## config.mk

```make
export PLATFORM = ihp-sg13g2
export DESIGN_NAME = inport_conditioner
export DESIGN_NICKNAME = d
export VERILOG_FILES = /design/src/rtl/inport_conditioner_pkg.sv /design/src/rtl/inport_conditioner_debounce.sv /design/src/rtl/inport_conditioner.sv
export SDC_FILE = /design/constraint.sdc
export NUM_CORES = 1
export LEC_CHECK = 0
export BUFFER_PORTS_ARGS = -buffer_cell sg13g2_buf_2
export CORE_MARGIN = 20
export CORE_UTILIZATION = 45
export CTS_CLUSTER_DIAMETER = 30
export DETAILED_ROUTE_END_ITERATION = 8
export PLACE_DENSITY = 0.7
export SETUP_SLACK_MARGIN = 0.05
export SYNTH_ARGS = -nofsm -noshare
export SYNTH_HDL_FRONTEND = slang
export SYNTH_SLANG_ARGS = --single-unit
```

## constraint.sdc

```tcl
create_clock -name fast_clk -period 2.4 [get_ports fast_clk]
set_input_delay 0.48 -clock fast_clk [delete_from_list [all_inputs] [get_ports fast_clk]]
set_output_delay 0.48 -clock fast_clk [all_outputs]
set_load 0.05 [all_outputs]
```

## src/rtl/inport_conditioner_pkg.sv

```systemverilog
// Shared definitions for the in-port conditioner: debounce states and status bit positions.
package inport_conditioner_pkg;

  // Debounce FSM states; encodings are fixed so they read the same on a logic analyser.
  typedef enum logic [1:0] {
    IDLE         = 2'd0,
    PRESS_WAIT   = 2'd1,
    PRESSED      = 2'd2,
    RELEASE_WAIT = 2'd3
  } debounce_state_e;

  // Positions of the status flags in the 32-bit in-port word.
  localparam int READY_BIT   = 31;
  localparam int OVERRUN_BIT = 30;

endpackage

```

## src/rtl/inport_conditioner_debounce.sv

```systemverilog
// Debounce state machine: turns a synchronized button level into one accept pulse per press.
module debounce_fsm
  import inport_conditioner_pkg::*;
#(
  parameter int DEBOUNCE_CYCLES = 50000,
  parameter int CNT_W           = 16
) (
  input  logic fast_clk,
  input  logic reset,
  input  logic in_s,
  output logic accept_pulse
);

  localparam logic [CNT_W-1:0] CNT_LAST = CNT_W'(DEBOUNCE_CYCLES - 1);

  debounce_state_e state_q;
  logic [CNT_W-1:0] cnt_q;

  // The accept pulse marks the exact edge on which PRESS_WAIT completes, so the
  // capture register in the parent can load on that same edge without an extra cycle.
  assign accept_pulse = (state_q == PRESS_WAIT) && in_s && (cnt_q == CNT_LAST);

  // Press/release debouncing; the counter stops at its terminal value because the state moves on there.
  always_ff @(posedge fast_clk) begin
    if (reset) begin
      state_q <= IDLE;
      cnt_q   <= '0;
    end else begin
      case (state_q)
        IDLE: begin
          if (in_s) begin
            state_q <= PRESS_WAIT;
            cnt_q   <= '0;
          end
        end
        PRESS_WAIT: begin
          if (!in_s) begin
            state_q <= IDLE;
          end else if (cnt_q == CNT_LAST) begin
            state_q <= PRESSED;
          end else begin
            cnt_q <= cnt_q + 1'b1;
          end
        end
        PRESSED: begin
          if (!in_s) begin
            state_q <= RELEASE_WAIT;
            cnt_q   <= '0;
          end
        end
        RELEASE_WAIT: begin
          if (in_s) begin
            state_q <= PRESSED;
          end else if (cnt_q == CNT_LAST) begin
            state_q <= IDLE;
          end else begin
            cnt_q <= cnt_q + 1'b1;
          end
        end
        default: begin
          state_q <= IDLE;
          cnt_q   <= '0;
        end
      endcase
    end
  end

endmodule

```

## src/rtl/inport_conditioner.sv

```systemverilog
// Conditions raw switches and the enter button into the datapath's 32-bit IN-port word.
module inport_conditioner
  import inport_conditioner_pkg::*;
#(
  parameter int DATA_W          = 8,
  parameter int DEBOUNCE_CYCLES = 50000,
  parameter int CNT_W           = 16
) (
  input  logic              fast_clk,
  input  logic              reset,
  input  logic [DATA_W-1:0] sw_in,
  input  logic              btn_in,
  input  logic              inport_rd,
  output logic [31:0]       inport_ext_input,
  output logic              data_ready,
  output logic              overrun
);

  logic              btnSync1_q, btnSync_q;
  logic [DATA_W-1:0] swSync1_q, swSync_q;
  logic [DATA_W-1:0] data_q, data_d;
  logic              ready_q, ready_d;
  logic              overrun_q, overrun_d;
  logic              acceptPulse;

  // Two-flop synchronizers for the asynchronous board inputs.
  always_ff @(posedge fast_clk) begin
    if (reset) begin
      btnSync1_q <= 1'b0;
      btnSync_q  <= 1'b0;
      swSync1_q  <= '0;
      swSync_q   <= '0;
    end else begin
      btnSync1_q <= btn_in;
      btnSync_q  <= btnSync1_q;
      swSync1_q  <= sw_in;
      swSync_q   <= swSync1_q;
    end
  end

  debounce_fsm #(
    .DEBOUNCE_CYCLES(DEBOUNCE_CYCLES),
    .CNT_W          (CNT_W)
  ) u_debounce (
    .fast_clk    (fast_clk),
    .reset       (reset),
    .in_s        (btnSync_q),
    .accept_pulse(acceptPulse)
  );

  // Capture and ready/overrun bookkeeping; a capture on the same edge as a read
  // counts the old value as consumed, so overrun clears instead of setting.
  always_comb begin
    data_d    = data_q;
    ready_d   = ready_q;
    overrun_d = overrun_q;
    if (acceptPulse) begin
      data_d  = swSync_q;
      ready_d = 1'b1;
      if (ready_q && inport_rd) begin
        overrun_d = 1'b0;
      end else if (ready_q) begin
        overrun_d = 1'b1;
      end
    end else if (inport_rd && ready_q) begin
      ready_d   = 1'b0;
      overrun_d = 1'b0;
    end
  end

  // Capture register and status flags.
  always_ff @(posedge fast_clk) begin
    if (reset) begin
      data_q    <= '0;
      ready_q   <= 1'b0;
      overrun_q <= 1'b0;
    end else begin
      data_q    <= data_d;
      ready_q   <= ready_d;
      overrun_q <= overrun_d;
    end
  end

  // Output word is pure wiring of registers, so nothing combinational reaches the port.
  always_comb begin
    inport_ext_input                   = '0;
    inport_ext_input[DATA_W-1:0]       = data_q;
    inport_ext_input[READY_BIT]        = ready_q;
    inport_ext_input[OVERRUN_BIT]      = overrun_q;
  end

  assign data_ready = ready_q;
  assign overrun    = overrun_q;

endmodule

```

==> metrics.csv, run 1 <==
stage,metric,value,unit
worst_setup_path,rr_startpoint,u_debounce.cnt_q[14]$_SDFFE_PP0P_,
clock_network,path_clk_slew,0.04,ns
worst_setup_path,cp-start-kind,flop,
yosys,synth_top_area_share,57.4,%
timing,rsz0062_at_grt,no,
clock_network,cts-root-buf,buf_4,
floorplan,dieHeight,133,um
clock_network,clock_latency,0.23,ns
timing,finClkSkew,0.00340,ns
global_route,antenna_found_initial,0,
worst_setup_path,reg2reg_slack,0.99,ns
detailed_routing,final_antenna_net_count,0,
floorplan,ioPinCount,46,
placement,dpl.hpwl,4.08,mm
yosys,synth-seq-cells,46,
floorplan,coreArea,8100,um^2
timing,max_freq,707,MHz
detailed_routing,first_pass_iters,4,
floorplan,rows,23,
detailed_routing,routed_wl,5.29,mm
floorplan,die_area,17800,um^2
outcome,status,finished clean,
detailed_routing,post_drt_wl_per_cell,18.1,um
yosys,mappedNetlistArea,3920,um^2
finish,antenna_cells,0,
job,drv_cap,0,
worst_setup_path,critical_path.max_fanout,8,
finish,fin_util,56.7,%
clock_network,cts_setup_buffers,0,
yosys,syn_avg_cell_area,18.2,um^2
clock_network,cts-buffers-inserted,9,
detailed_routing,first_iter_violations,42,
finish,nNetsFinal,305,
global_route,grt_usage,4.53,%
placement,dp_cells,282,
global_route,grt_overflow,0,
power_and_ir_drop,p_leak,0.236,uW
finish,final_cells,293,
timing,max_slew_margin,81.0,%
timing,setup_viol,0,
finish,final_cell_mix,"46 x dfrbpq_1, 46 x tiehi, 36 x nor2b_1, 23 x buf_2, 22 x tielo",
yosys,synth_cell_types,31,
worst_hold_path,hold_path_end,swSync_q[4]$_SDFF_PP0_,
worst_setup_path,r2r_end,data_q[6]$_SDFFE_PP0P_,
detailed_routing,wirelength_metal2,2.64,mm
floorplan,die_w,133,um
worst_setup_path,path_buf_inv,0,
finish,layout-drive-gt1-share,13.0,%
timing,drv_fanout,0,
placement,gp_congestion,0.556,
timing,hold_viol,0,
clock_network,clock-sinks,46,
yosys,ys_warn_count,1,
placement,port-buffer-count,23,
worst_hold_path,hold_class,flop to flop,
detailed_routing,dr_total_vias,1418,
timing,period_share,58.9,%
finish,fillers,438,
worst_hold_path,hold_path_depth,1,
worst_setup_path,critPathRequiredTime,2.51,ns
timing,min_period,1.41,ns
worst_setup_path,critical_path_depth,4,
timing,tightestPinTransition,0.477,ns
global_route,grt_pass1_vias,1500,
worst_hold_path,min_from,swSync1_q[4]$_SDFF_PP0_,
timing,finalWorstSetupSlack,0.986,ns
yosys,synth_seq_area_share,57.4,%
worst_setup_path,ff2ff_path_depth,4,
worst_setup_path,critical_path_class,flop to flop,
finish,fin_area,4590,um^2
clock_network,clk_path_buf_depth,2,
worst_setup_path,worstSetupStartpoint,u_debounce.cnt_q[14]$_SDFFE_PP0P_,
global_route,grt_pass1_wl,8.74,mm
timing,slew_viol_final,0,
yosys,synth_area_leader_cell,dfrbpq_1,
floorplan,start_util,48.5,%
power_and_ir_drop,power.density,311,nW/um^2
finish,seqCellArea,2250,um^2
clock_network,cts_tree,done,
placement,place_area,4450,um^2
clock_network,ctsResizeCount,0,
finish,area_growth_syn_to_layout,16.9,%
worst_setup_path,arrival,1.53,ns
clock_network,cts_max_level,3,
worst_setup_path,crit_family,simple AND/OR/NAND/NOR gates,
detailed_routing,vias_per_cell,4.84,
worst_setup_path,critPathMaxStageDelay,0.45,ns
yosys,syn_inst,216,
timing,setup_tns,0,ns
power_and_ir_drop,ir_drop,2.06,mV
worst_setup_path,slowest_stage,nor4_2,
global_route,grt_start_max_net_pins,9,
clock_network,cts-hold-fix-buffers,0,
floorplan,taps,0,
yosys,synthTopCellsByArea,"dfrbpq_1 57%, nor2b_1 8.3%, buf_1 5.9%, mux2_1 4.6%, xnor2_1 3.0%",
detailed_routing,dr_wl_metal3,2.57,mm
placement,pre_cts_ws,0.978,ns
worst_setup_path,crit_path_cell_trace,nor2b_2 > nand4_1 > nor4_2 > mux2_1,
detailed_routing,wl_metal4,86,um
finish,multi_input_area,1380,um^2
detailed_routing,drc,0,
worst_setup_path,worstSetupEndpointType,flop,
==> cell families after synthesis <==
kind of cell	share of synthesized area (%)
AND/OR/NAND/NOR	22.1
flip-flops	57.4
buffers and inverters	6.93
AO/OA/AOI/OAI	5.18
multiplexers	4.62
XOR/XNOR	3.33
other	0.370
==> layer usage <==
layer   up-vias  share of wire (%)  global-route usage, %
Metal1      822                  -                      -
Metal2      584                 50                   11.0
Metal3       12                 49                   7.53
Metal4        0                1.6                      0
Metal5        -                  0                      0
==> sequential cells by signal, indices dropped and copies added (netlist names) <==
register and count:
btnSync1_q 1, btnSync_q 1, data_q 8, data_ready 1, overrun 1, swSync1_q 8
swSync_q 8, u_debounce.cnt_q 16, u_debounce.state_q 2
==> power by group <==
group          switching [uW]  total (uW)  internal (uW)
Sequential               2.52        1050           1050
Clock                     159         300            140
Combinational            57.5        74.2           16.7
==> area by class of cell <==
type	count	share of cell area (%)
multi-input cells	129	30.2
flip-flops and latches	46	49.1
repair buffers	32	5.97
clock inverters	2	0.237
clock buffers	9	2.85
tie cells	68	10.8
inverters	7	0.870
==> through the flow <==
stage	power, uW	hold slack [ns]
after global routing	1470	0.269
after global placement	1140	0.247
after floorplan	1130	0.246
after CTS	1440	0.258
final	1430	0.259
after detailed placement	1140	0.249
==> worst max path at each step <==
stage	slack, ns	end
after floorplan	1.17	data_q[0]$_SDFFE_PP0P_
after global placement	1.01	data_q[1]$_SDFFE_PP0P_
after detailed placement	0.98	data_q[6]$_SDFFE_PP0P_
after CTS	0.97	data_q[6]$_SDFFE_PP0P_
after global routing	0.85	data_q[6]$_SDFFE_PP0P_
final	0.99	data_q[6]$_SDFFE_PP0P_
==> synth_stat cells <==
master	n
buf_1	32
nor2b_1	36
nor3_1	5
tiehi	1
tielo	1
nor4_1	4
a221oi_1	1
dfrbpq_1	46
nand4_1	7
nor2b_2	1
mux2_1	10
and3_1	2
a21oi_1	10
nand2b_1	3
inv_2	1
xnor2_1	8
inv_1	6
a21o_1	2
and2_1	3
nor4_2	1
or4_1	1
nand2_1	5
nand3_1	5
or4_2	1
nor3_2	1
nor2_1	9
xor2_1	1
o21ai_1	8
nand3b_1	2
or3_2	1
and4_1	2
Power figures use the tool's default switching activity.
==> run 2, diff against run 1 <==
--- a/config.mk
+++ b/config.mk
@@ -5,12 +5,13 @@
 export SDC_FILE = /design/constraint.sdc
 export NUM_CORES = 1
 export LEC_CHECK = 0
+export ABC_AREA = 1
 export BUFFER_PORTS_ARGS = -buffer_cell sg13g2_buf_2
 export CORE_MARGIN = 20
 export CORE_UTILIZATION = 45
 export CTS_CLUSTER_DIAMETER = 30
 export DETAILED_ROUTE_END_ITERATION = 8
-export PLACE_DENSITY = 0.7
+export PLACE_DENSITY = 0.74
 export SETUP_SLACK_MARGIN = 0.05
 export SYNTH_ARGS = -nofsm -noshare
 export SYNTH_HDL_FRONTEND = slang
==> constraint.sdc (replaced) <==
create_clock -name fast_clk -period 1.3 [get_ports fast_clk]
set_input_delay 0.26 -clock fast_clk [delete_from_list [all_inputs] [get_ports fast_clk]]
set_output_delay 0.26 -clock fast_clk [all_outputs]
set_load 0.05 [all_outputs]
==> metrics.csv, run 2 <==
stage,metric,value,unit,change
finish,nNetsFinal,345,,was 305
placement,pre_cts_ws,-0.0400,ns,was 0.978 ns
clock_network,path_clk_slew,0.04,ns,about the same
detailed_routing,first_pass_iters,4,,unchanged
timing,finalWorstSetupSlack,0.0133,ns,was 0.986 ns
finish,fin_util,60.5,%,was 56.7%
timing,max_freq,777,MHz,was 707 MHz
finish,layout-drive-gt1-share,20.7,%,was 13.0%
yosys,synth_seq_area_share,61.9,%,was 57.4%
detailed_routing,wl_metal4,25,um,was 86 um
clock_network,cts-root-buf,buf_4,,unchanged
yosys,yosysMostFrequentCell,dfrbpq_1,,unchanged
timing,setup_tns,0,ns,unchanged
worst_setup_path,r2r_end,u_debounce.cnt_q[14]$_SDFFE_PP0P_,,was data_q[6]$_SDFFE_PP0P_
worst_setup_path,crit_top_cell,nor2_2,,
worst_setup_path,crit_path_cell_trace,nand2_2 > nor2_2 > nand4_1 > nor3_2 > nand4_1 > buf_1 > nor4_2 > inv_2 > nor2b_2 > nor2_2 > nor2_2,,was nor2b_2 > nand4_1 > nor4_2 > mux2_1
global_route,grtUsagemetal3,7.51,%,was 7.53%
detailed_routing,post_drt_wl_per_cell,16.6,um,was 18.1 um
global_route,grt_usage,4.72,%,was 4.53%
finish,antenna_cells,0,,unchanged
placement,dpl.hpwl,4.08,mm,about the same
timing,min_period,1.29,ns,was 1.41 ns
power_and_ir_drop,p_leak,0.208,uW,was 0.236 uW
clock_network,clock-sinks,46,,unchanged
worst_setup_path,critical_path_class,flop to flop,,unchanged
clock_network,clock_latency,0.23,ns,about the same
floorplan,die_w,130,um,was 133 um
worst_hold_path,hold_path_end,swSync1_q[7]$_SDFF_PP0_,,was swSync_q[4]$_SDFF_PP0_
worst_hold_path,min_from,sw_in[7],,was swSync1_q[4]$_SDFF_PP0_
yosys,syn_avg_cell_area,16.7,um^2,was 18.2 um^2
detailed_routing,first_iter_violations,68,,was 42
global_route,grtUsagemetal2,11.9,%,was 11.0%
global_route,busiest_layer,Metal2,,unchanged
finish,final_cell_mix,"46 x tiehi, 42 x dfrbpq_1, 37 x buf_1, 26 x inv_1, 26 x buf_2",,"was 46 x dfrbpq_1, 46 x tiehi, 36 x nor2b_1, 23 x buf_2, 22 x tielo"
global_route,grt_pass1_vias,1537,,was 1500
worst_setup_path,critPathMaxStageDelay,0.20,ns,was 0.45 ns
finish,top_register,u_debounce.cnt_q,,unchanged
placement,gp_congestion,0.527,,was 0.556
finish,layout_commonest_cell,tiehi,,
timing,hold_viol,0,,unchanged
yosys,synthTopCellsByCount,"46 x dfrbpq_1, 29 x buf_1, 27 x nor2_1",,"was 46 x dfrbpq_1, 36 x nor2b_1, 32 x buf_1"
clock_network,cts-buffers-inserted,9,,unchanged
timing,tightestPinTransition,0.201,ns,was 0.477 ns
outcome,status,finished clean,,unchanged
global_route,antenna_found_initial,0,,unchanged
clock_network,cts_max_level,3,,unchanged
worst_setup_path,rr_startpoint,u_debounce.cnt_q[3]$_SDFFE_PP0P_,,was u_debounce.cnt_q[14]$_SDFFE_PP0P_
yosys,synth_top_area_share,61.9,%,was 57.4%
detailed_routing,final_antenna_net_count,0,,unchanged
floorplan,ioPinCount,46,,unchanged
clock_network,cts-hold-fix-buffers,0,,unchanged
clock_network,cts_tree,done,,unchanged
worst_setup_path,critical_path.max_fanout,4,,was 8
timing,drv_fanout,0,,unchanged
yosys,mappedNetlistArea,3640,um^2,was 3920 um^2
worst_setup_path,arrival,1.40,ns,was 1.53 ns
timing,finClkSkew,0.00506,ns,was 0.00340 ns
worst_setup_path,reg2reg_slack,0.01,ns,was 0.99 ns
worst_setup_path,critPathRequiredTime,1.41,ns,was 2.51 ns
worst_setup_path,ff2ff_path_depth,11,,was 4
yosys,synth_flop_cell,dfrbpq_1,,unchanged
worst_setup_path,worstSetupEndpointType,flop,,unchanged
floorplan,die_area,16900,um^2,was 17800 um^2
detailed_routing,wirelength_metal2,3.17,mm,was 2.64 mm
global_route,grt_start_max_net_pins,9,,unchanged
timing,whs,0.181,ns,was 0.259 ns
finish,largest_register_ffs,16,,unchanged
floorplan,taps,0,,unchanged
yosys,synthTopCellsByArea,"dfrbpq_1 62%, buf_1 5.8%, nor2b_1 5.7%, nor2_1 5.4%, inv_1 3.9%",,"was dfrbpq_1 57%, nor2b_1 8.3%, buf_1 5.9%, mux2_1 4.6%, xnor2_1 3.0%"
yosys,synth_area_leader_cell,dfrbpq_1,,unchanged
worst_hold_path,hold_class,input pin to flop,,was flop to flop
timing,setup_viol,0,,unchanged
floorplan,start_util,46.7,%,was 48.5%
detailed_routing,drc,0,,unchanged
worst_setup_path,critical_path_depth,11,,was 4
floorplan,rows,23,,unchanged
worst_setup_path,cp-start-kind,flop,,unchanged
detailed_routing,routed_wl,5.52,mm,was 5.29 mm
detailed_routing,dr_wl_metal3,2.32,mm,was 2.57 mm
yosys,ys_warn_count,1,,unchanged
worst_hold_path,hold_path_depth,2,,was 1
yosys,synth_cell_types,21,,was 31
placement,port-buffer-count,23,,unchanged
timing,slew_viol_final,0,,unchanged
job,drv_cap,0,,unchanged
floorplan,dieHeight,130,um,was 133 um
power_and_ir_drop,power.density,557,nW/um^2,was 311 nW/um^2
global_route,grt_pass1_wl,8.76,mm,was 8.74 mm
clock_network,clk_path_buf_depth,2,,unchanged
timing,rsz0062_at_grt,yes,,was no
yosys,syn_inst,218,,was 216
floorplan,coreArea,7800,um^2,was 8100 um^2
timing,max_slew_margin,92.0,%,was 81.0%
yosys,synth-seq-cells,46,,unchanged
global_route,metal4_usage,0,%,unchanged
worst_setup_path,slowest_stage,dfrbpq_2,,was nor4_2
power_and_ir_drop,ir_drop,3.11,mV,was 2.06 mV
finish,area_growth_syn_to_layout,29.7,%,was 16.9%
worst_setup_path,path_buf_inv,2,,was 0
detailed_routing,vias_per_cell,4.36,,was 4.84
worst_setup_path,crit_family,simple AND/OR/NAND/NOR gates,,unchanged
timing,period_share,99.0,%,was 58.9%
detailed_routing,dr_total_vias,1451,,was 1418
global_route,grt_overflow,0,,unchanged
==> run 2: cell count changes after synthesis, sizes merged, moves of 4 or more <==
| cell | delta |
|---|---|
| mux2 | -10 |
| nor2b | -13 |
| xnor2 | -7 |
| nand2 | +7 |
| nand4 | -5 |
| nor4 | -4 |
| nor2 | +20 |
| nor3 | +11 |
| inv | +20 |
==> run 2: worst max path at each step <==
stage | slack (ns) | endpoint | start
after floorplan | 0.02 | u_debounce.cnt_q[14]$_SDFFE_PP0P_ | u_debounce.cnt_q[1]$_SDFFE_PP0P_
after global placement | 0.03 | u_debounce.cnt_q[15]$_SDFFE_PP0P_ | u_debounce.cnt_q[1]$_SDFFE_PP0P_
after detailed placement | -0.04 | u_debounce.cnt_q[15]$_SDFFE_PP0P_ | u_debounce.cnt_q[2]$_SDFFE_PP0P_
after CTS | -0.006 | u_debounce.cnt_q[14]$_SDFFE_PP0P_ | u_debounce.cnt_q[1]$_SDFFE_PP0P_
after global routing | -0.11 | u_debounce.cnt_q[15]$_SDFFE_PP0P_ | u_debounce.cnt_q[2]$_SDFFE_PP0P_
final | 0.01 | u_debounce.cnt_q[14]$_SDFFE_PP0P_ | u_debounce.cnt_q[3]$_SDFFE_PP0P_
==> run 2: cell type report <==
class,instances,area [um^2]
Clock buffer,9,131
Clock inverter,2,10.9
Fill cell,434,3080
Inverter,27,152
Multi-Input combinational cell,114,1090
Sequential cell,46,2260
Tie cell,68,494
Timing Repair Buffer,67,590
==> run 2: logic make-up after synthesis <==
family	count (synthesis)	share of synthesized area (%)
AND/OR/NAND/NOR	92	22.2
AO/OA/AOI/OAI	21	5.23
flip-flops	46	61.9
buffers and inverters	56	9.87
other	2	0.399
XOR/XNOR	1	0.399
==> run 2: report_power, final <==
| group | internal [uW] | switching, uW |
|---|---|---|
| clock network | 259 | 292 |
| registers | 1940 | 4.84 |
| logic | 31.3 | 107 |
| total | 2230 | 403 |
==> run 2: routing by layer <==
metal	vias up	part of all wire, %
Metal1	856	-
Metal2	585	57
Metal3	8	42
Metal4	2	0.45
Metal5	-	0.036
==> run 2: repair_timing <==
| action | CTS | global route |
|---|---|---|
| resized for setup | 10 | 19 |
| setup buffers | 21 | 12 |
| setup endpoints to repair | 4 | 25 |
| pin swaps | 9 | 6 |
==> run 2: worst reg2reg max path: stages (launching register included) <==
cell	delay (ns)
dfrbpq_2	0.20
nand2_2	0.06
nor2_2	0.08
nand4_1	0.13
nor3_2	0.10
nand4_1	0.13
buf_1	0.11
nor4_2	0.17
inv_2	0.06
nor2b_2	0.06
nor2_2	0.04
nor2_2	0.04
==> run 2: metrics by stage <==
stage	total power, uW	std cells	instance area (um^2)
2_1_floorplan	2080	284	4120
3_3_place_gp	2090	295	4250
3_5_place_dp	2090	295	4250
4_1_cts	2650	327	4570
5_1_grt	2720	333	4720
6_report	2630	333	4720
==> run 3, diff against run 2 <==
--- a/config.mk
+++ b/config.mk
@@ -11,8 +11,9 @@
 export CORE_UTILIZATION = 45
 export CTS_CLUSTER_DIAMETER = 30
 export DETAILED_ROUTE_END_ITERATION = 8
-export PLACE_DENSITY = 0.74
+export PLACE_DENSITY = 0.73
 export SETUP_SLACK_MARGIN = 0.05
 export SYNTH_ARGS = -nofsm -noshare
 export SYNTH_HDL_FRONTEND = slang
+export SYNTH_HIERARCHICAL = 1
 export SYNTH_SLANG_ARGS = --single-unit
==> metrics.csv, run 3 <==
stage,metric,value,unit,change
outcome,status,finished clean,,unchanged
yosys,ys_warn_count,4,,was 1
global_route,antenna_found_initial,0,,unchanged
clock_network,cts-buffers-inserted,9,,unchanged
power_and_ir_drop,p_seq_share,74.3,%,was 73.8%
finish,nNetsFinal,331,,was 345
finish,antenna_cells,0,,unchanged
finish,fin_area,4630,um^2,was 4720 um^2
finish,final_cell_mix,"46 x tiehi, 36 x dfrbpq_1, 31 x nor2_1, 26 x buf_2, 24 x buf_1",,"was 46 x tiehi, 42 x dfrbpq_1, 37 x buf_1, 26 x inv_1, 26 x buf_2"
yosys,yosysMostFrequentCell,dfrbpq_1,,unchanged
worst_setup_path,cp-start-kind,flop,,unchanged
floorplan,coreArea,8010,um^2,was 7800 um^2
placement,gp_congestion,0.514,,was 0.527
floorplan,dieHeight,132,um,was 130 um
global_route,grt_pass1_vias,1460,,was 1537
detailed_routing,final_antenna_net_count,0,,unchanged
worst_hold_path,hold_class,input pin to flop,,unchanged
floorplan,die_area,17500,um^2,was 16900 um^2
timing,drv_fanout,0,,unchanged
finish,layout_commonest_cell,tiehi,,unchanged
clock_network,clock_latency,0.22,ns,was 0.23 ns
power_and_ir_drop,power.density,565,nW/um^2,was 557 nW/um^2
worst_setup_path,rr_startpoint,u_debounce/cnt_q[1]$_SDFFE_PP0P_,,was u_debounce.cnt_q[3]$_SDFFE_PP0P_
finish,layout-drive-gt1-share,23.5,%,was 20.7%
finish,top_register,u_debounce/cnt_q,,was u_debounce.cnt_q
floorplan,ioPinCount,46,,unchanged
power_and_ir_drop,total_power,2610,uW,was 2630 uW
power_and_ir_drop,power_frac_comb,5.0,%,was 5.3%
floorplan,rows,23,,unchanged
yosys,synth_flop_cell,dfrbpq_1,,unchanged
worst_setup_path,r2r_end,u_debounce/cnt_q[14]$_SDFFE_PP0P_,,was u_debounce.cnt_q[14]$_SDFFE_PP0P_
worst_setup_path,arrival,1.40,ns,about the same
clock_network,cts-root-buf,buf_4,,unchanged
power_and_ir_drop,power_frac_clock,20.7,%,was 20.9%
detailed_routing,vias_per_cell,4.57,,was 4.36
timing,max_freq,775,MHz,was 777 MHz
global_route,grt_usage,4.54,%,was 4.72%
global_route,grt_start_max_net_pins,9,,unchanged
worst_setup_path,critPathRequiredTime,1.41,ns,about the same
timing,hold_viol,0,,unchanged
timing,finClkSkew,0.00348,ns,was 0.00506 ns
power_and_ir_drop,switching_share,15.0,%,was 15.3%
job,drv_cap,0,,unchanged
clock_network,path_clk_slew,0.04,ns,about the same
timing,setup_viol,0,,unchanged
finish,largest_register_ffs,16,,unchanged
timing,tightestPinTransition,0.203,ns,was 0.201 ns
timing,period_share,99.3,%,was 99.0%
floorplan,taps,0,,unchanged
power_and_ir_drop,p_leak,0.231,uW,was 0.208 uW
yosys,synthTopCellsByArea,"dfrbpq_1 59%, nor2_1 6.6%, buf_1 4.7%, nor2b_1 4.7%, nor3_1 4.5%",,"was dfrbpq_1 62%, buf_1 5.8%, nor2b_1 5.7%, nor2_1 5.4%, inv_1 3.9%"
yosys,synth_seq_area_share,58.6,%,was 61.9%
floorplan,die_w,132,um,was 130 um
power_and_ir_drop,p_int,2220,uW,was 2230 uW
detailed_routing,first_iter_violations,79,,was 68
detailed_routing,routed_wl,5.48,mm,was 5.52 mm
clock_network,cts_tree,done,,unchanged
placement,place_area,4310,um^2,was 4250 um^2
global_route,grt_pass1_wl,8.60,mm,was 8.76 mm
detailed_routing,post_drt_wl_per_cell,17.2,um,was 16.6 um
global_route,grt_overflow,0,,unchanged
worst_hold_path,min_from,btn_in,,was sw_in[7]
yosys,mappedNetlistArea,3850,um^2,was 3640 um^2
yosys,synthTopCellsByCount,"46 x dfrbpq_1, 35 x nor2_1, 25 x buf_1",,"was 46 x dfrbpq_1, 29 x buf_1, 27 x nor2_1"
clock_network,cts-hold-fix-buffers,0,,unchanged
worst_hold_path,hold_path_end,btnSync1_q$_SDFF_PP0_,,was swSync1_q[7]$_SDFF_PP0_
floorplan,start_util,48.0,%,was 46.7%
worst_setup_path,worstSetupEndpointType,flop,,unchanged
clock_network,clock-sinks,46,,unchanged
placement,dpl.hpwl,4.18,mm,was 4.08 mm
finish,fin_util,57.7,%,was 60.5%
timing,min_period,1.29,ns,about the same
power_and_ir_drop,p_switching,391,uW,was 403 uW
timing,rsz0062_at_grt,yes,,unchanged
worst_setup_path,critical_path.max_fanout,4,,unchanged
yosys,syn_inst,221,,was 218
finish,fillers,436,,was 434
worst_hold_path,hold_path_depth,2,,unchanged
finish,final_cells,319,,was 333
yosys,syn_avg_cell_area,17.4,um^2,was 16.7 um^2
worst_setup_path,reg2reg_slack,0.01,ns,about the same
worst_setup_path,critical_path_class,flop to flop,,unchanged
clock_network,cts_max_level,3,,unchanged
finish,area_growth_syn_to_layout,20.3,%,was 29.7%
placement,port-buffer-count,23,,unchanged
detailed_routing,dr_total_vias,1457,,was 1451
timing,max_slew_margin,91.9,%,was 92.0%
placement,dp_cells,295,,unchanged
clock_network,clk_path_buf_depth,2,,unchanged
yosys,synth_area_leader_cell,dfrbpq_1,,unchanged
yosys,synth-seq-cells,46,,unchanged
yosys,synth_cell_types,28,,was 21
yosys,synth_top_area_share,58.6,%,was 61.9%
detailed_routing,drc,0,,unchanged
worst_setup_path,ff2ff_path_depth,10,,was 11
timing,setup_tns,0,ns,unchanged
power_and_ir_drop,ir_drop,4.53,mV,was 3.11 mV
detailed_routing,first_pass_iters,4,,unchanged
timing,slew_viol_final,0,,unchanged
[run 3: cell types whose count changed after synthesis, sizes merged, moves of 2 or more]
cell   change
a21oi      -4
nor2b      -3
nand2      +5
nor3       +4
and2       +2
o21ai      -9
inv        -9
nor2      +13
[run 3: per-layer routing]
metal   up-vias  global-route usage, %  routed length, um
Metal4        0                      0                120
Metal3       19                   7.04               2360
Metal5        -                      0                  0
Metal2      594                   11.7               3000
Metal1      844                      -                  -
[run 3: critical path: stages (launching register included)]
cell,delay (ns)
dfrbpq_2,0.19
nand2_2,0.06
inv_2,0.03
nand2_2,0.08
nor3_2,0.10
nand4_1,0.18
nor4_2,0.23
nand3_1,0.14
buf_1,0.09
nand2_1,0.03
nor2_1,0.04
[run 3: how the worst max path moves through the flow]
stage                                                 from                                end  slack, ns  cells after the start
final                     u_debounce/cnt_q[1]$_SDFFE_PP0P_  u_debounce/cnt_q[14]$_SDFFE_PP0P_       0.01                     10
after global routing      u_debounce/cnt_q[1]$_SDFFE_PP0P_  u_debounce/cnt_q[15]$_SDFFE_PP0P_      -0.05                     10
after detailed placement  u_debounce/cnt_q[6]$_SDFFE_PP0P_             data_q[1]$_SDFFE_PP0P_       0.06                     11
after CTS                 u_debounce/cnt_q[8]$_SDFFE_PP0P_   u_debounce/cnt_q[9]$_SDFFE_PP0P_       0.05                     11
after floorplan           u_debounce/cnt_q[1]$_SDFFE_PP0P_  u_debounce/cnt_q[15]$_SDFFE_PP0P_       0.11                      9
after global placement    u_debounce/cnt_q[6]$_SDFFE_PP0P_   u_debounce/cnt_q[9]$_SDFFE_PP0P_       0.08                     11
[run 3: timing repair]
action	4_1_cts	5_1_grt
cloned	0	0
setup endpoints to repair	3	18
resized for setup	2	24
pin swaps	0	6
setup buffers	0	13
[run 3: kinds of logic after synthesis]
kind of cell / after synthesis / synth area share [%]
buffers and inverters: 47 / 11.8
xor gates and xnor gates: 1 / 0.377
other: 3 / 0.566
AOI/OAI and AO/OA: 9 / 2.26
DFF: 46 / 58.6
and+or+nand+nor: 115 / 26.4
[run 3: power groups by stage]
stage / logic, uW / clock network, uW / registers [uW]
floorplan: 130 / 0 / 1960
global placement: 122 / 0 / 1960
detailed placement: 123 / 0 / 1960
CTS: 123 / 566 / 1940
global route: 143 / 621 / 1940
finish: 130 / 542 / 1940
[run 3: layout make-up]
type / count / area [um^2] / area share, %
Timing Repair Buffer: 51 / 434 / 9.37
Multi-Input combinational cell: 125 / 1160 / 25.1
Tie cell: 68 / 494 / 10.7
Clock inverter: 2 / 10.9 / 0.235
Sequential cell: 46 / 2270 / 49.1
Clock buffer: 9 / 131 / 2.82
Inverter: 18 / 123 / 2.67
[run 3: per-stage QoR]
step	hold WS (ns)	setup slack [ns]
3_5_place_dp	0.249	0.0569
5_1_grt	0.156	-0.0484
6_report	0.183	0.00959
4_1_cts	0.171	0.0527
3_3_place_gp	0.248	0.0829
2_1_floorplan	0.245	0.106
